--- src/rtl/delay_scheduler_pkg.sv ---
`default_nettype none
// ============================================================================
// Module      : delay_sched_pkg
// Description : Shared definitions for the delay scheduler: FSM state
//               encoding, default parameter values, owner index width and
//               the round-robin index helper.
// Revision    : 1.0 - initial release
// ============================================================================
package delay_sched_pkg;

  // Default parameter values
  localparam int N_REQ_DEF = 4;
  localparam int CNT_W_DEF = 8;

  // Width of the owner index (covers up to 8 requesters)
  localparam int OWNER_W = 3;

  // FSM state encoding
  localparam logic [1:0] ST_IDLE  = 2'd0;
  localparam logic [1:0] ST_COUNT = 2'd1;
  localparam logic [1:0] ST_DONE  = 2'd2;

  // Requester index that is 'step' positions after 'base', wrapping at n.
  function automatic logic [OWNER_W-1:0] rr_index(
    input logic [OWNER_W-1:0] base,
    input int                 step,
    input int                 n
  );
    return OWNER_W'((int'(base) + step) % n);
  endfunction

endpackage
`default_nettype wire

--- src/rtl/delay_scheduler_if.sv ---
`default_nettype none
// ============================================================================
// Module      : delay_scheduler_if
// Description : Requester-side bus of the delay scheduler.
//               master : requester control logic (drives req/delay)
//               slave  : delay_scheduler (drives gnt/done/busy/owner/cnt)
// Signals     : req   [N_REQ]        level request per requester
//               delay [N_REQ*CNT_W]  per-requester delay, slice i at i*CNT_W
//               gnt   [N_REQ]        one-hot grant pulse
//               done  [N_REQ]        one-hot completion pulse
//               busy                 counter owned
//               owner [OWNER_W]      current / last-served requester
//               cnt   [CNT_W]        current counter value
// Revision    : 1.0 - initial release
// ============================================================================
interface delay_scheduler_if
  import delay_sched_pkg::*;
#(
  parameter int N_REQ = N_REQ_DEF,
  parameter int CNT_W = CNT_W_DEF
) ();

  logic [N_REQ-1:0]       req;
  logic [N_REQ*CNT_W-1:0] delay;
  logic [N_REQ-1:0]       gnt;
  logic [N_REQ-1:0]       done;
  logic                   busy;
  logic [OWNER_W-1:0]     owner;
  logic [CNT_W-1:0]       cnt;

  modport master (
    output req,
    output delay,
    input  gnt,
    input  done,
    input  busy,
    input  owner,
    input  cnt
  );

  modport slave (
    input  req,
    input  delay,
    output gnt,
    output done,
    output busy,
    output owner,
    output cnt
  );

endinterface
`default_nettype wire

--- src/rtl/delay_scheduler_tick_counter.sv ---
`default_nettype none
// ============================================================================
// Module      : tick_counter
// Description : CNT_W-bit up-counter with synchronous clear and count
//               enable. term_o flags that the count has reached load_i-1,
//               i.e. the last tick of a delay of load_i cycles.
// Ports       : clock_i  - clock
//               reset_i  - asynchronous active-high reset
//               clear_i  - synchronous clear to zero (wins over enable)
//               enable_i - increment by one
//               load_i   - delay value the terminal flag compares against
//               cnt_o    - current count
//               term_o   - cnt_o == load_i - 1
// Revision    : 1.0 - initial release
// ============================================================================
module tick_counter #(
  parameter int CNT_W = 8
) (
  input  logic             clock_i,
  input  logic             reset_i,
  input  logic             clear_i,
  input  logic             enable_i,
  input  logic [CNT_W-1:0] load_i,
  output logic [CNT_W-1:0] cnt_o,
  output logic             term_o
);

  logic [CNT_W-1:0] cnt_q;
  logic [CNT_W-1:0] cnt_d;

  always_comb begin
    cnt_d = cnt_q;
    if (clear_i) begin
      cnt_d = '0;
    end else if (enable_i) begin
      cnt_d = cnt_q + CNT_W'(1);
    end
  end

  always_ff @(posedge clock_i or posedge reset_i) begin
    if (reset_i) begin
      cnt_q <= '0;
    end else begin
      cnt_q <= cnt_d;
    end
  end

  assign cnt_o  = cnt_q;
  // With load_i == 0 this compares against all-ones; the scheduler never
  // counts in that case, so the flag is simply ignored.
  assign term_o = (cnt_q == (load_i - CNT_W'(1)));

endmodule
`default_nettype wire

--- src/rtl/delay_scheduler.sv ---
`default_nettype none
// ============================================================================
// Module      : delay_scheduler
// Description : Time-shares one tick counter among N_REQ requesters. A
//               round-robin arbiter grants the counter in IDLE, the delay
//               of the winner is latched and counted out, and a one-cycle
//               done pulse is returned to that requester.
// Ports       : clock_i - clock, rising edge
//               reset_i - asynchronous active-high reset
//               bus     - delay_scheduler_if.slave (req/delay in,
//                         gnt/done/busy/owner/cnt out)
// Revision    : 1.0 - initial release
// ============================================================================
module delay_scheduler
  import delay_sched_pkg::*;
#(
  parameter int N_REQ = N_REQ_DEF,
  parameter int CNT_W = CNT_W_DEF
) (
  input  logic              clock_i,
  input  logic              reset_i,
  delay_scheduler_if.slave  bus
);

  // Requests and delays are widened to the full owner index range so the
  // arbiter can index them with an OWNER_W-bit value directly.
  localparam int REQ_EXT_W = 1 << OWNER_W;

  logic [1:0]         state_q, state_d;
  logic [OWNER_W-1:0] owner_q, owner_d;
  logic [OWNER_W-1:0] last_q,  last_d;
  logic [CNT_W-1:0]   dly_q,   dly_d;
  logic [N_REQ-1:0]   gnt_q,   gnt_d;

  logic [REQ_EXT_W-1:0] req_ext;
  logic [CNT_W-1:0]     dly_arr [REQ_EXT_W];

  logic               win_found;
  logic [OWNER_W-1:0] win_idx;

  logic               cnt_clear;
  logic               cnt_enable;
  logic               cnt_term;
  logic [CNT_W-1:0]   cnt_val;
  logic [N_REQ-1:0]   done_w;

  // --------------------------------------------------------------------------
  // Input unpacking
  // --------------------------------------------------------------------------
  assign req_ext = REQ_EXT_W'(bus.req);

  for (genvar i = 0; i < REQ_EXT_W; i++) begin : g_dly
    if (i < N_REQ) begin : g_used
      assign dly_arr[i] = bus.delay[i*CNT_W +: CNT_W];
    end else begin : g_unused
      assign dly_arr[i] = '0;
    end
  end

  // --------------------------------------------------------------------------
  // Round-robin arbiter: first set request after the last-served one, so the
  // requester just served is always considered last.
  // --------------------------------------------------------------------------
  always_comb begin
    win_found = 1'b0;
    win_idx   = last_q;
    for (int k = 1; k <= N_REQ; k++) begin
      if (!win_found && req_ext[rr_index(last_q, k, N_REQ)]) begin
        win_found = 1'b1;
        win_idx   = rr_index(last_q, k, N_REQ);
      end
    end
  end

  // --------------------------------------------------------------------------
  // Scheduler FSM
  // --------------------------------------------------------------------------
  always_comb begin
    state_d = state_q;
    owner_d = owner_q;
    last_d  = last_q;
    dly_d   = dly_q;
    gnt_d   = '0;
    case (state_q)
      ST_IDLE: begin
        if (win_found) begin
          owner_d = win_idx;
          dly_d   = dly_arr[win_idx];
          gnt_d   = N_REQ'(1) << win_idx;
          // A zero delay skips counting and completes in the grant cycle.
          state_d = (dly_arr[win_idx] != '0) ? ST_COUNT : ST_DONE;
        end
      end
      ST_COUNT: begin
        if (cnt_term) begin
          state_d = ST_DONE;
        end
      end
      ST_DONE: begin
        last_d  = owner_q;
        state_d = ST_IDLE;
      end
      default: begin
        state_d = ST_IDLE;
      end
    endcase
  end

  always_ff @(posedge clock_i or posedge reset_i) begin
    if (reset_i) begin
      state_q <= ST_IDLE;
      owner_q <= '0;
      last_q  <= OWNER_W'(N_REQ - 1);
      dly_q   <= '0;
      gnt_q   <= '0;
    end else begin
      state_q <= state_d;
      owner_q <= owner_d;
      last_q  <= last_d;
      dly_q   <= dly_d;
      gnt_q   <= gnt_d;
    end
  end

  // --------------------------------------------------------------------------
  // Shared counter: runs only in COUNT, holds at D-1 on the terminal tick and
  // returns to zero as the DONE cycle ends.
  // --------------------------------------------------------------------------
  assign cnt_clear  = (state_q == ST_DONE);
  assign cnt_enable = (state_q == ST_COUNT) && !cnt_term;

  tick_counter #(
    .CNT_W (CNT_W)
  ) u_tick_counter (
    .clock_i  (clock_i),
    .reset_i  (reset_i),
    .clear_i  (cnt_clear),
    .enable_i (cnt_enable),
    .load_i   (dly_q),
    .cnt_o    (cnt_val),
    .term_o   (cnt_term)
  );

  // --------------------------------------------------------------------------
  // Outputs, all decoded from registered state
  // --------------------------------------------------------------------------
  always_comb begin
    done_w = '0;
    if (state_q == ST_DONE) begin
      done_w = N_REQ'(1) << owner_q;
    end
  end

  assign bus.gnt   = gnt_q;
  assign bus.done  = done_w;
  assign bus.busy  = (state_q != ST_IDLE);
  assign bus.owner = owner_q;
  assign bus.cnt   = cnt_val;

endmodule
`default_nettype wire

--- src/flat_wrapper.sv ---
// flat-port wrapper written by rule: the top's interface ports become plain ports
module delay_scheduler_flat import delay_sched_pkg::*;
#(
  parameter int N_REQ = N_REQ_DEF,
  parameter int CNT_W = CNT_W_DEF
)
  (clock_i, reset_i, bus_req, bus_delay, bus_gnt, bus_done, bus_busy, bus_owner, bus_cnt);
  delay_scheduler_if #(.N_REQ(N_REQ), .CNT_W(CNT_W)) bus_i ();
  input  logic clock_i;
  input  logic reset_i;
  input wire logic [$bits(bus_i.req)-1:0] bus_req;
  input wire logic [$bits(bus_i.delay)-1:0] bus_delay;
  output wire logic [$bits(bus_i.gnt)-1:0] bus_gnt;
  output wire logic [$bits(bus_i.done)-1:0] bus_done;
  output wire logic [$bits(bus_i.busy)-1:0] bus_busy;
  output wire logic [$bits(bus_i.owner)-1:0] bus_owner;
  output wire logic [$bits(bus_i.cnt)-1:0] bus_cnt;
  assign bus_i.req = bus_req;
  assign bus_i.delay = bus_delay;
  assign bus_gnt = bus_i.gnt;
  assign bus_done = bus_i.done;
  assign bus_busy = bus_i.busy;
  assign bus_owner = bus_i.owner;
  assign bus_cnt = bus_i.cnt;
  delay_scheduler #(.N_REQ(N_REQ), .CNT_W(CNT_W)) u_core (.clock_i(clock_i), .reset_i(reset_i), .bus(bus_i));
endmodule
--- config.mk ---
export PLATFORM = asap7
export DESIGN_NAME = delay_scheduler_flat
export DESIGN_NICKNAME = d
export VERILOG_FILES = /design/src/rtl/delay_scheduler_pkg.sv /design/src/rtl/delay_scheduler_if.sv /design/src/rtl/delay_scheduler_tick_counter.sv /design/src/rtl/delay_scheduler.sv /design/src/flat_wrapper.sv
export SDC_FILE = /design/constraint.sdc
export NUM_CORES = 1
export LEC_CHECK = 0
export BUFFER_PORTS_ARGS = -buffer_cell BUFx2_ASAP7_75t_R
export CORE_AREA = 1 1 9.5 8.9
export CORNER = TC
export DETAILED_ROUTE_END_ITERATION = 12
export DIE_AREA = 0 0 10.5 9.9
export PLACE_DENSITY = 0.76
export SYNTH_ARGS = -nofsm -noshare
export SYNTH_HDL_FRONTEND = slang
export SYNTH_SLANG_ARGS = --single-unit
--- constraint.sdc ---
# times in ps, capacitances in fF
create_clock -name clock_i -period 350 [get_ports clock_i]
set_input_delay 70 -clock clock_i [delete_from_list [all_inputs] [get_ports clock_i]]
set_output_delay 70 -clock clock_i [all_outputs]
set_load 1 [all_outputs]
Yosys cells after proc, flatten, opt, wreduce, memory -nomap -nowiden
Cells that the tools add are included.
- bits of input ports: 38
- logic and storage cells: 75
- output and inout port bits: 20
- register bits: 28
- order comparisons: 5
- bitwise gates (word level): 5
- shifts and indexed selects: 2
- $add $sub $neg: 6
- mux-type cells: 28
- reduce and logical (&&, ||, !) cells: 18
- equality and inequality tests: 5
- operator list (cell ; number):
    2-to-1 mux 8 bit ; 4
    binary-select mux 8 bit (select 3 bit) ; 1
    less-than comparator 3 x 4 -> 1 bit, second input constant ; 4
    binary-select mux 1 bit (select 3 bit) ; 4
    2-to-1 mux 3 bit ; 4
    2-to-1 mux 4 bit ; 3
    adder 8 x 1 -> 8 bit, second input constant ; 1
    == test 8 bit ; 1
    2-to-1 mux 1 bit ; 8
    nonzero test 8 bit ; 1
    OR reduction 2 bit ; 4
    left shift 1 x 3 -> 4 bit, first input constant ; 2
    subtractor 8 x 1 -> 8 bit, second input constant ; 1
    2-to-1 mux 2 bit ; 3
    adder 2 x 1 -> 2 bit, second input constant ; 2
    adder 2 bit, second input constant ; 2
    AND 1 bit, first input constant ; 4
    greater-or-equal comparator 4 bit, second input constant ; 1
    logical AND 1 bit ; 4
    logical NOT 1 bit ; 4
    inequality test 2 x 1 -> 1 bit, second input constant ; 2
    inverter 3 -> 4 bit ; 1
    one-hot mux 2 bit (2 select lines) ; 1
    AND reduction 2 bit ; 2
    other kinds (4) ; 5

Longest topological paths before layout
Gate-level depths: netlist (run 1).
- depth in word-level cells: 23
- gate-level depth with buffers: 9
- depth with buffers taken out: 7

Modules after synthesis
A second synthesis (run 1) with hierarchy kept.
- cells, all modules: 223
- area, all modules: 30.414 um^2
- by module, submodules not included (module ; instances ; sequential area each (um^2) ; cells each ; area each (um^2)):
    delay_scheduler ; 1 ; 7.203 ; 147 ; 20.281
    tick_counter ; 1 ; 3.033 ; 76 ; 10.133

Least setup slack after synthesis (run 1)
No wires, ideal clock.
- kind: register -> register
- start: reg u_core.u_tick_counter.cnt_q[2] (netlist: u_core.u_tick_counter.cnt_o[2])
- end: reg u_core.u_tick_counter.cnt_q[3] (netlist: u_core.u_tick_counter.cnt_o[3])
- buffers on the path: 1
- data required time: 328.9 ps
- data arrival time: 319.8 ps
- setup time: 21.1 ps
- stages on the path, launching flop included: 9
- period minus slack after synthesis: 340.9 ps
- setup slack: 9.1 ps
- cell sequence: DFFASRHQNx1 > XNOR2x1 > AO22x1 > OR5x1 > AO211x2 > OA211x2 > BUFx6f > OR3x1 > NAND2x2
- longest elaborated chain between the ends: 4
- elaborated cells between the ends (all ways): 7
- classes of those cells: add/sub: 1; eq/ne: 1; mux: 2; reduce/logical: 3
- ends and longest elaborated chain (what ; RTL line ; source):
    start, declared ; delay_scheduler_tick_counter.sv:28 ; logic [CNT_W-1:0] cnt_q;
    start signal, assigned ; delay_scheduler_tick_counter.sv:44 ; cnt_q <= cnt_d;
    branches (longest 4 deep; another with adder 8 x 1 -> 8 bit) ; - ;
Parallel ways; which one is timed is not known. The select of a mux whose other input is x is not followed.
A chain may end at the register's enable or synchronous reset.

Worst setup path after layout (run 1)
- start: reg u_core.last_q[1]
- end: reg u_core.state_q[1]
- longest elaborated chain between the ends: 23
- elaborated cells between the ends (all ways): 44
- classes of those cells: add/sub: 4; eq/ne: 1; mux: 22; bitwise: 5; reduce/logical: 12
- ends and longest elaborated chain (what ; RTL line ; source):
    start, declared ; delay_scheduler.sv:31 ; logic [OWNER_W-1:0] last_q, last_d;
    start signal, assigned ; delay_scheduler.sv:113 ; last_q <= OWNER_W'(N_REQ - 1);
    start signal, assigned ; delay_scheduler.sv:119 ; last_q <= last_d;
    adder 2 x 1 -> 2 bit ; delay_scheduler_pkg.sv:29 ; return OWNER_W'((int'(base) + step) % n);
    OR reduction 2 bit (no source line) ; - ;
    AND 1 bit (no source line) ; - ;
    binary-select mux 1 bit (select 3 bit) ; delay_scheduler.sv:68 ; if (!win_found && req_ext[rr_index(last_q, k, N_REQ)]) begin
    2-to-1 mux 1 bit (implied by the code) ; delay_scheduler.sv:68 ;
    2-to-1 mux 1 bit ; delay_scheduler.sv:68 ;
    logical NOT 1 bit ; delay_scheduler.sv:68 ;
    logical AND 1 bit ; delay_scheduler.sv:68 ;
    [... 6 more ...] ; - ;
    2-to-1 mux 3 bit ; delay_scheduler.sv:68 ;
    inverter 3 -> 4 bit (implied by the code) ; delay_scheduler.sv:91 ; state_d = (dly_arr[win_idx] != '0) ? ST_COUNT : ST_DONE;
    binary-select mux 8 bit (select 3 bit) ; delay_scheduler.sv:91 ;
    2-to-1 mux 8 bit (implied by the code) (2 in series) ; delay_scheduler.sv:91 ;
    nonzero test 8 bit ; delay_scheduler.sv:91 ;
    2-to-1 mux 2 bit ; delay_scheduler.sv:91 ;
    2-to-1 mux 2 bit ; delay_scheduler.sv:86 ; if (win_found) begin
    one-hot mux 2 bit (2 select lines) ; delay_scheduler.sv:84 ; case (state_q)
    end signal, assigned ; delay_scheduler.sv:117 ; state_q <= state_d;
    end, declared ; delay_scheduler.sv:29 ; logic [1:0] state_q, state_d;
Several ways; a longest one is shown, not always the timed one. The select of a mux whose other input is x is not followed.

==> results.md, run 1 <==
* HP Class: in2async
* Chip height at around 9.9 um
* Leak Pwr at 27.19 nW
* Reg2reg start: u_core.last_q[1]
* Final hold violations at 0
* R2r endpoint: u_core.state_q[1]
* Clock Sinks at 27
* First-pass GRT wire length at slightly below 1000 um
* Worst clock skew at between 5 and 6 ps
* Worst EP arrival at approximately 380 ps
* Slew Limit Fails at 0
* CTS tree: done
* H-tree levels at 1
* Pwr dens at between 15000 and 20000 nW/um^2
* # IOs at slightly below 60
* R2R cell count at 7
* Sequential cell area at 10.24 sq um
* Initial DRC count at 36
* Unrepaired setup endpoints after global routing: yes
* Most frequent cells after synthesis: AND3x1, INVx1, DFFASRHQNx1
* GRT Resource Usage Total at between 6 and 7%
* Setup TNS Final at 0 ps
* Number of port buffers at 57
* Routed WL at 563 um
* Endpoints failing setup at 0
* Fraction of registers with async set/reset at between 90% and 100%
* Ys flop type: DFFASRHQNx1
* Die area at a little over 100 sq um
* Crit path capture type: flop
* Area taken by multi-input logic gates at between 15 and 20 sq um
* Slew HR at between 40% and 50%
* Post-layout net count at between 300 and 400
* Drt pass-1 iters at 3
* Mapped Avg Cell Area at between 0.1 and 0.15 sq um
* Vias at ~2300
* FF-to-FF setup slack at ~3.8 ps
* Post-route DRC at 0
* Post-synthesis cell area at 30.82 sq um
* Post-synthesis sequential area ratio at 33.21%
* Ant. Diodes at 0
* Max Clk Rate at a little under 3000 MHz
* FP Rows at 28
* P&R area growth vs syn at 24.93%
* Crit Path Class: reg2reg
* Vias in the first global route at 2221
* #FFs+latches synth at 27
* Die outline width at about 11 um
* Cts hold-fix bufs at 0
* Total global routing overflow at 0
* Largest net degree at the start of global routing at 21
* Yosys top cell area share at between 30% and 40%
* Post-DR wirelength/cell at ~1.5 um
* Core area at 63.69 sq um
* Antenna Violating Nets Remaining at 0
* Synth top area cells: DFFASRHQNx1, AND3x1, AO211x2, OAI21x1, INVx1
* Fill cell count at 350
* DP Area at about 38 sq um
* RePlAce Congestion at 0.5655
* DR vias/cell at roughly 6
* Period Utilization, post-route at between 90% and 100%
* Cells after Synth at 225
* Total of max-cap violations at 0
* Cell taking the most area after synthesis: DFFASRHQNx1
* Clock-pin slew of the registers on the worst-case setup and hold paths at around 47 ps
* Total power at ~0.6 mW
* Peak supply drop at approximately 3.4 mV
* CTS root buffer: BUFx2
* Initial Utilization at around half
* Fraction of layout cells with a size suffix above 1 at just over 40%
* Hpwl dp at roughly 490 um
* Num CTS Buffers at 3
* Worst-skew pair later-pin latency at between 50 and 60 ps
* Post-synth cell types at 34
* Synthesis Warnings at 1
* Crit path time final at between 300 and 400 ps
* Critical Path RT at slightly below 400 ps
* Post-route cell area at ~39 sq um
* Worst Setup Slack, final at 3.816 ps
* Worst slew pin tran at between 150 and 200 ps
* Pre-CTS WS at between 1.5 and 2 ps
* Clock tree buffer depth at 2
* Crit-path max FO at 8
* CP startpoint kind: flop
* Status: finished clean
* Most common cell in the netlist: AND3x1
==> layout make-up <==
cell class	count	share of cell area (%)
Multi-Input combinational cell	154	46.04
Sequential cell	27	26.58
Timing Repair Buffer	75	15.49
Tap cell	56	4.241
Inverter	30	3.484
Tie cell	27	3.067
Clock buffer	4	1.098
==> where the power goes <==
| part | leakage (nW) | internal, mW | switching [mW] |
|---|---|---|---|
| Sequential | 4.38 | 0.125 | 0.0385 |
| Clock | 0.512 | 0.0209 | 0.0272 |
| Combinational | 22.3 | 0.207 | 0.193 |
==> worst max-delay path, stage by stage, from the launching register on <==
cell         delay, ps
DFFASRHQNx1         89
AND2x2              35
AO21x2              27
AO221x1             51
AO211x2             34
AO22x2              26
OR5x1               53
OAI21x1             15
==> layer usage <==
metal	up-vias	track usage, %	wire (um)
M1	929	-	-
M2	1196	15.74	214
M3	136	13.27	260
M4	19	2.954	67
M5	0	2.230	20
M6	0	0	0
M7	-	0	0
==> worst max path at each step <==
stage,from,to,depth (start not counted)
2_1_floorplan,u_core.u_tick_counter.cnt_o[2],u_core.u_tick_counter.cnt_o[3],8
3_3_place_gp,bus_req[1],u_core.state_q[1],8
3_5_place_dp,bus_req[1],u_core.state_q[1],8
4_1_cts,u_core.u_tick_counter.cnt_o[2],u_core.u_tick_counter.cnt_o[5],7
5_1_grt,u_core.last_q[1],u_core.state_q[1],9
6_report,u_core.last_q[1],u_core.state_q[1],7
==> flip-flops by register name, summed over array words and instances (netlist names) <==
register and flops:
u_core.state_q 2, u_core.bus.owner 3, u_core.dly_q 8, u_core.last_q 2, u_core.bus.gnt 4, u_core.u_tick_counter.cnt_o 8
==> cell usage in the layout (no fill, tap or decap), drive strengths merged <==
cell type  synthesis  final
BUF               13     79
AND3              35     35
INV               30     30
DFFASRHQN         27     27
TIEHI              1     27
AO211             13     13
AO21              13     13
AND2              12     12
OAI21             12     12
NOR2              11     11
NAND2             11     11
XNOR2              8      8
OR3                7      7
OA21               7      7
AOI21              5      5
AO22               5      5
OR4                2      2
AO221              2      2
OR2                2      2
OR5                2      2
AOI211             2      2
AOI221             1      1
AND5               1      1
XOR2               1      1
OAI22              1      1
OA211              1      1
==> cell families (layout without fill, tap and decap cells) <==
kind of cell              count (synthesis)  in the layout  share of synthesized area (%)
AOI/OAI and AO/OA                        62             62                          28.24
xor gates and xnor gates                  9              9                          4.778
buffers and inverters                    43            109                          9.130
DFF                                      27             27                          33.21
other                                     1             27                         0.1419
and+or+nand+nor                          83             83                          24.50
==> what timing repair did <==
item / 4_1_cts / 5_1_grt
endpoints found under the setup margin: 0 / 6
setup buffers: 0 / 1
gates resized for setup: 0 / 1
==> stage by stage <==
step	instances	hold WS, ps	utilization (%)
floorplan	251	60.96	-
global placement	368	63.71	59.64
detailed placement	368	63.44	59.64
CTS	372	52.61	60.30
global route	373	52.46	60.46
finish	373	50.67	60.46
Note: power is estimated with default switching activity, not from simulation.
==> run 2: changes to the inputs <==
Settings changed: BUFFER_PORTS_ARGS -buffer_cell BUFx2_ASAP7_75t_R to -buffer_cell BUFx4_ASAP7_75t_R.
==> results.md, run 2 (same netlist as run 1, synthesis figures left out) <==
* Status: finished clean
* Initial DRC count at 25
* Slew Limit Fails at 0
* HP Start: bus_delay[20]
* DR vias/cell at 6.026
* M3 Track Usage GR at 12.04%
* Peak supply drop at 3.376 mV
* R2r endpoint: u_core.state_q[1]
* Cts hold-fix bufs at 0
* Initial Utilization at about half
* Chip height at 9.900 um
* Post-route cell area at 40.65 sq um
* M2 Track Usage GR at between 15 and 20%
* Post-route DRC at 0
* Worst EP arrival at 378 ps
* Antenna Violating Nets Remaining at 0
* CP startpoint: u_core.last_q[1]
* FP Rows at 28
* Total global routing overflow at 0
* Slew HR at 43.64%
* Clock tree buffer depth at 2
* CP startpoint kind: flop
* CTS tree: done
* Reg2reg start: u_core.last_q[1]
* Crit path capture type: flop
* Hpwl dp at ~470 um
* Pre-CTS WS at -0.5773 ps
* Largest net degree at the start of global routing at 22
* CTS root buffer: BUFx2
* Total of max-cap violations at 0
* CP max stage cell: DFFASRHQNx1
* Pwr dens at between 15000 and 20000 nW/um^2
* Inst Count DP at about 370
* Non-Filler Instances at 380
* Clock-pin slew of the registers on the worst-case setup and hold paths at 43 ps
* Worst Setup Slack, final at just over 7 ps
* HP Class: in2reg
* First-pass GRT wire length at 920 um
* DP Area at ~40 sq um
* GR peak layer: M2
* Fin util at a little under two thirds
* Vias at roughly 2300
* Die outline width at 10.50 um
* Leak Pwr at around 31 nW
* Hold depth at 4
* Routed WL at approximately 560 um
* Routing usage on M4 at roughly 3.3%
* Vias in the first global route at about 2100
* Ant. Diodes at 0
* Clock Sinks at 27
* Worst-skew pair later-pin latency at a little over 50 ps
* Critical Path RT at a little under 400 ps
* Crit Path Class: reg2reg
* Commonest non-fill, non-tap cell in the layout: BUFx4
* Post-DR wirelength/cell at around 1.5 um
* Worst slew pin tran at 180.3 ps
* Max Clk Rate at 2916 MHz
* Slowest cell delay on critical path at around 89 ps
* Unrepaired setup endpoints after global routing: no
* H-tree levels at 1
* Crit path time final at 342.9 ps
* Die area at around 100 sq um
* Core area at 63.69 sq um
* Num CTS Buffers at 3
* R2R cell count at 8
* Most frequent cells in the layout: BUFx4, AND3x1, INVx1, DFFASRHQNx1, TIEHIx1
* Drt pass-1 iters at 4
* Post-layout net count at between 300 and 400
* P&R area growth vs syn at 31.88%
* Hold Path End: u_core.dly_q[4]
* Period Utilization, post-route at between 90% and 100%
* Total power at 0.6271 mW
* Endpoints failing setup at 0
* # IOs at between 50 and 60
* Worst clock skew at 5.265 ps
* GRT Resource Usage Total at approximately 6.7%
* FF-to-FF setup slack at 7 ps
* Final hold violations at 0
* Crit-path max FO at 11
* Crit path cell chain: OR3x1, OA21x2, BUFx6f, AND3x1, AO211x2, AO22x1, OR5x1, OAI21x1
* Fraction of layout cells with a size suffix above 1 at approximately 42%
* Number of port buffers at 57
* RePlAce Congestion at about 0.58
[run 2: how the worst max path moves through the flow]
stage	end
after floorplan	u_core.u_tick_counter.cnt_o[3]
after global placement	u_core.state_q[1]
after detailed placement	u_core.state_q[1]
after CTS	u_core.u_tick_counter.cnt_o[5]
after global routing	u_core.state_q[1]
final	u_core.state_q[1]
[run 2: what timing repair did]
action	CTS	global route
endpoints found under the setup margin	0	8
setup buffers	0	6
gates resized for setup	0	2
[run 2: per-layer routing]
layer	up-vias	routed length (um)
M1	946	-
M2	1205	224
M3	119	250
M4	20	66
M5	0	15
M6	0	0
M7	-	0
[run 2: area by class of cell]
| class | count | area, sq um |
|---|---|---|
| inverter | 30 | 1.327 |
| sequential | 27 | 10.24 |
| fill | 349 | 23.04 |
| clock buffer | 4 | 0.2916 |
| multi-input combinational | 155 | 17.83 |
| tap | 56 | 1.633 |
| timing repair buffer | 81 | 8.150 |
| tie | 27 | 1.181 |
[run 2: where the power goes]
part           total [mW]  internal (mW)  switching (mW)  leakage, nW
logic               0.425          0.230           0.195         26.5
registers           0.165          0.125          0.0392         4.38
clock network      0.0375         0.0117          0.0258        0.273
[run 2: stage by stage]
stage | setup TNS (ps) | hold slack [ps]
floorplan | 0 | 60.96
global placement | 0 | 64.10
detailed placement | -0.5773 | 64.69
CTS | 0 | 60.66
global route | 0 | 60.83
finish | 0 | 60.94
[run 2: worst max-delay path, delay by kind of cell (launching register included)]
family                 cells  cell delay [ps]
AND/OR/NAND/NOR            3              107
AO/OA/AOI/OAI              4               99
flip-flops                 1               89
buffers and inverters      1               29
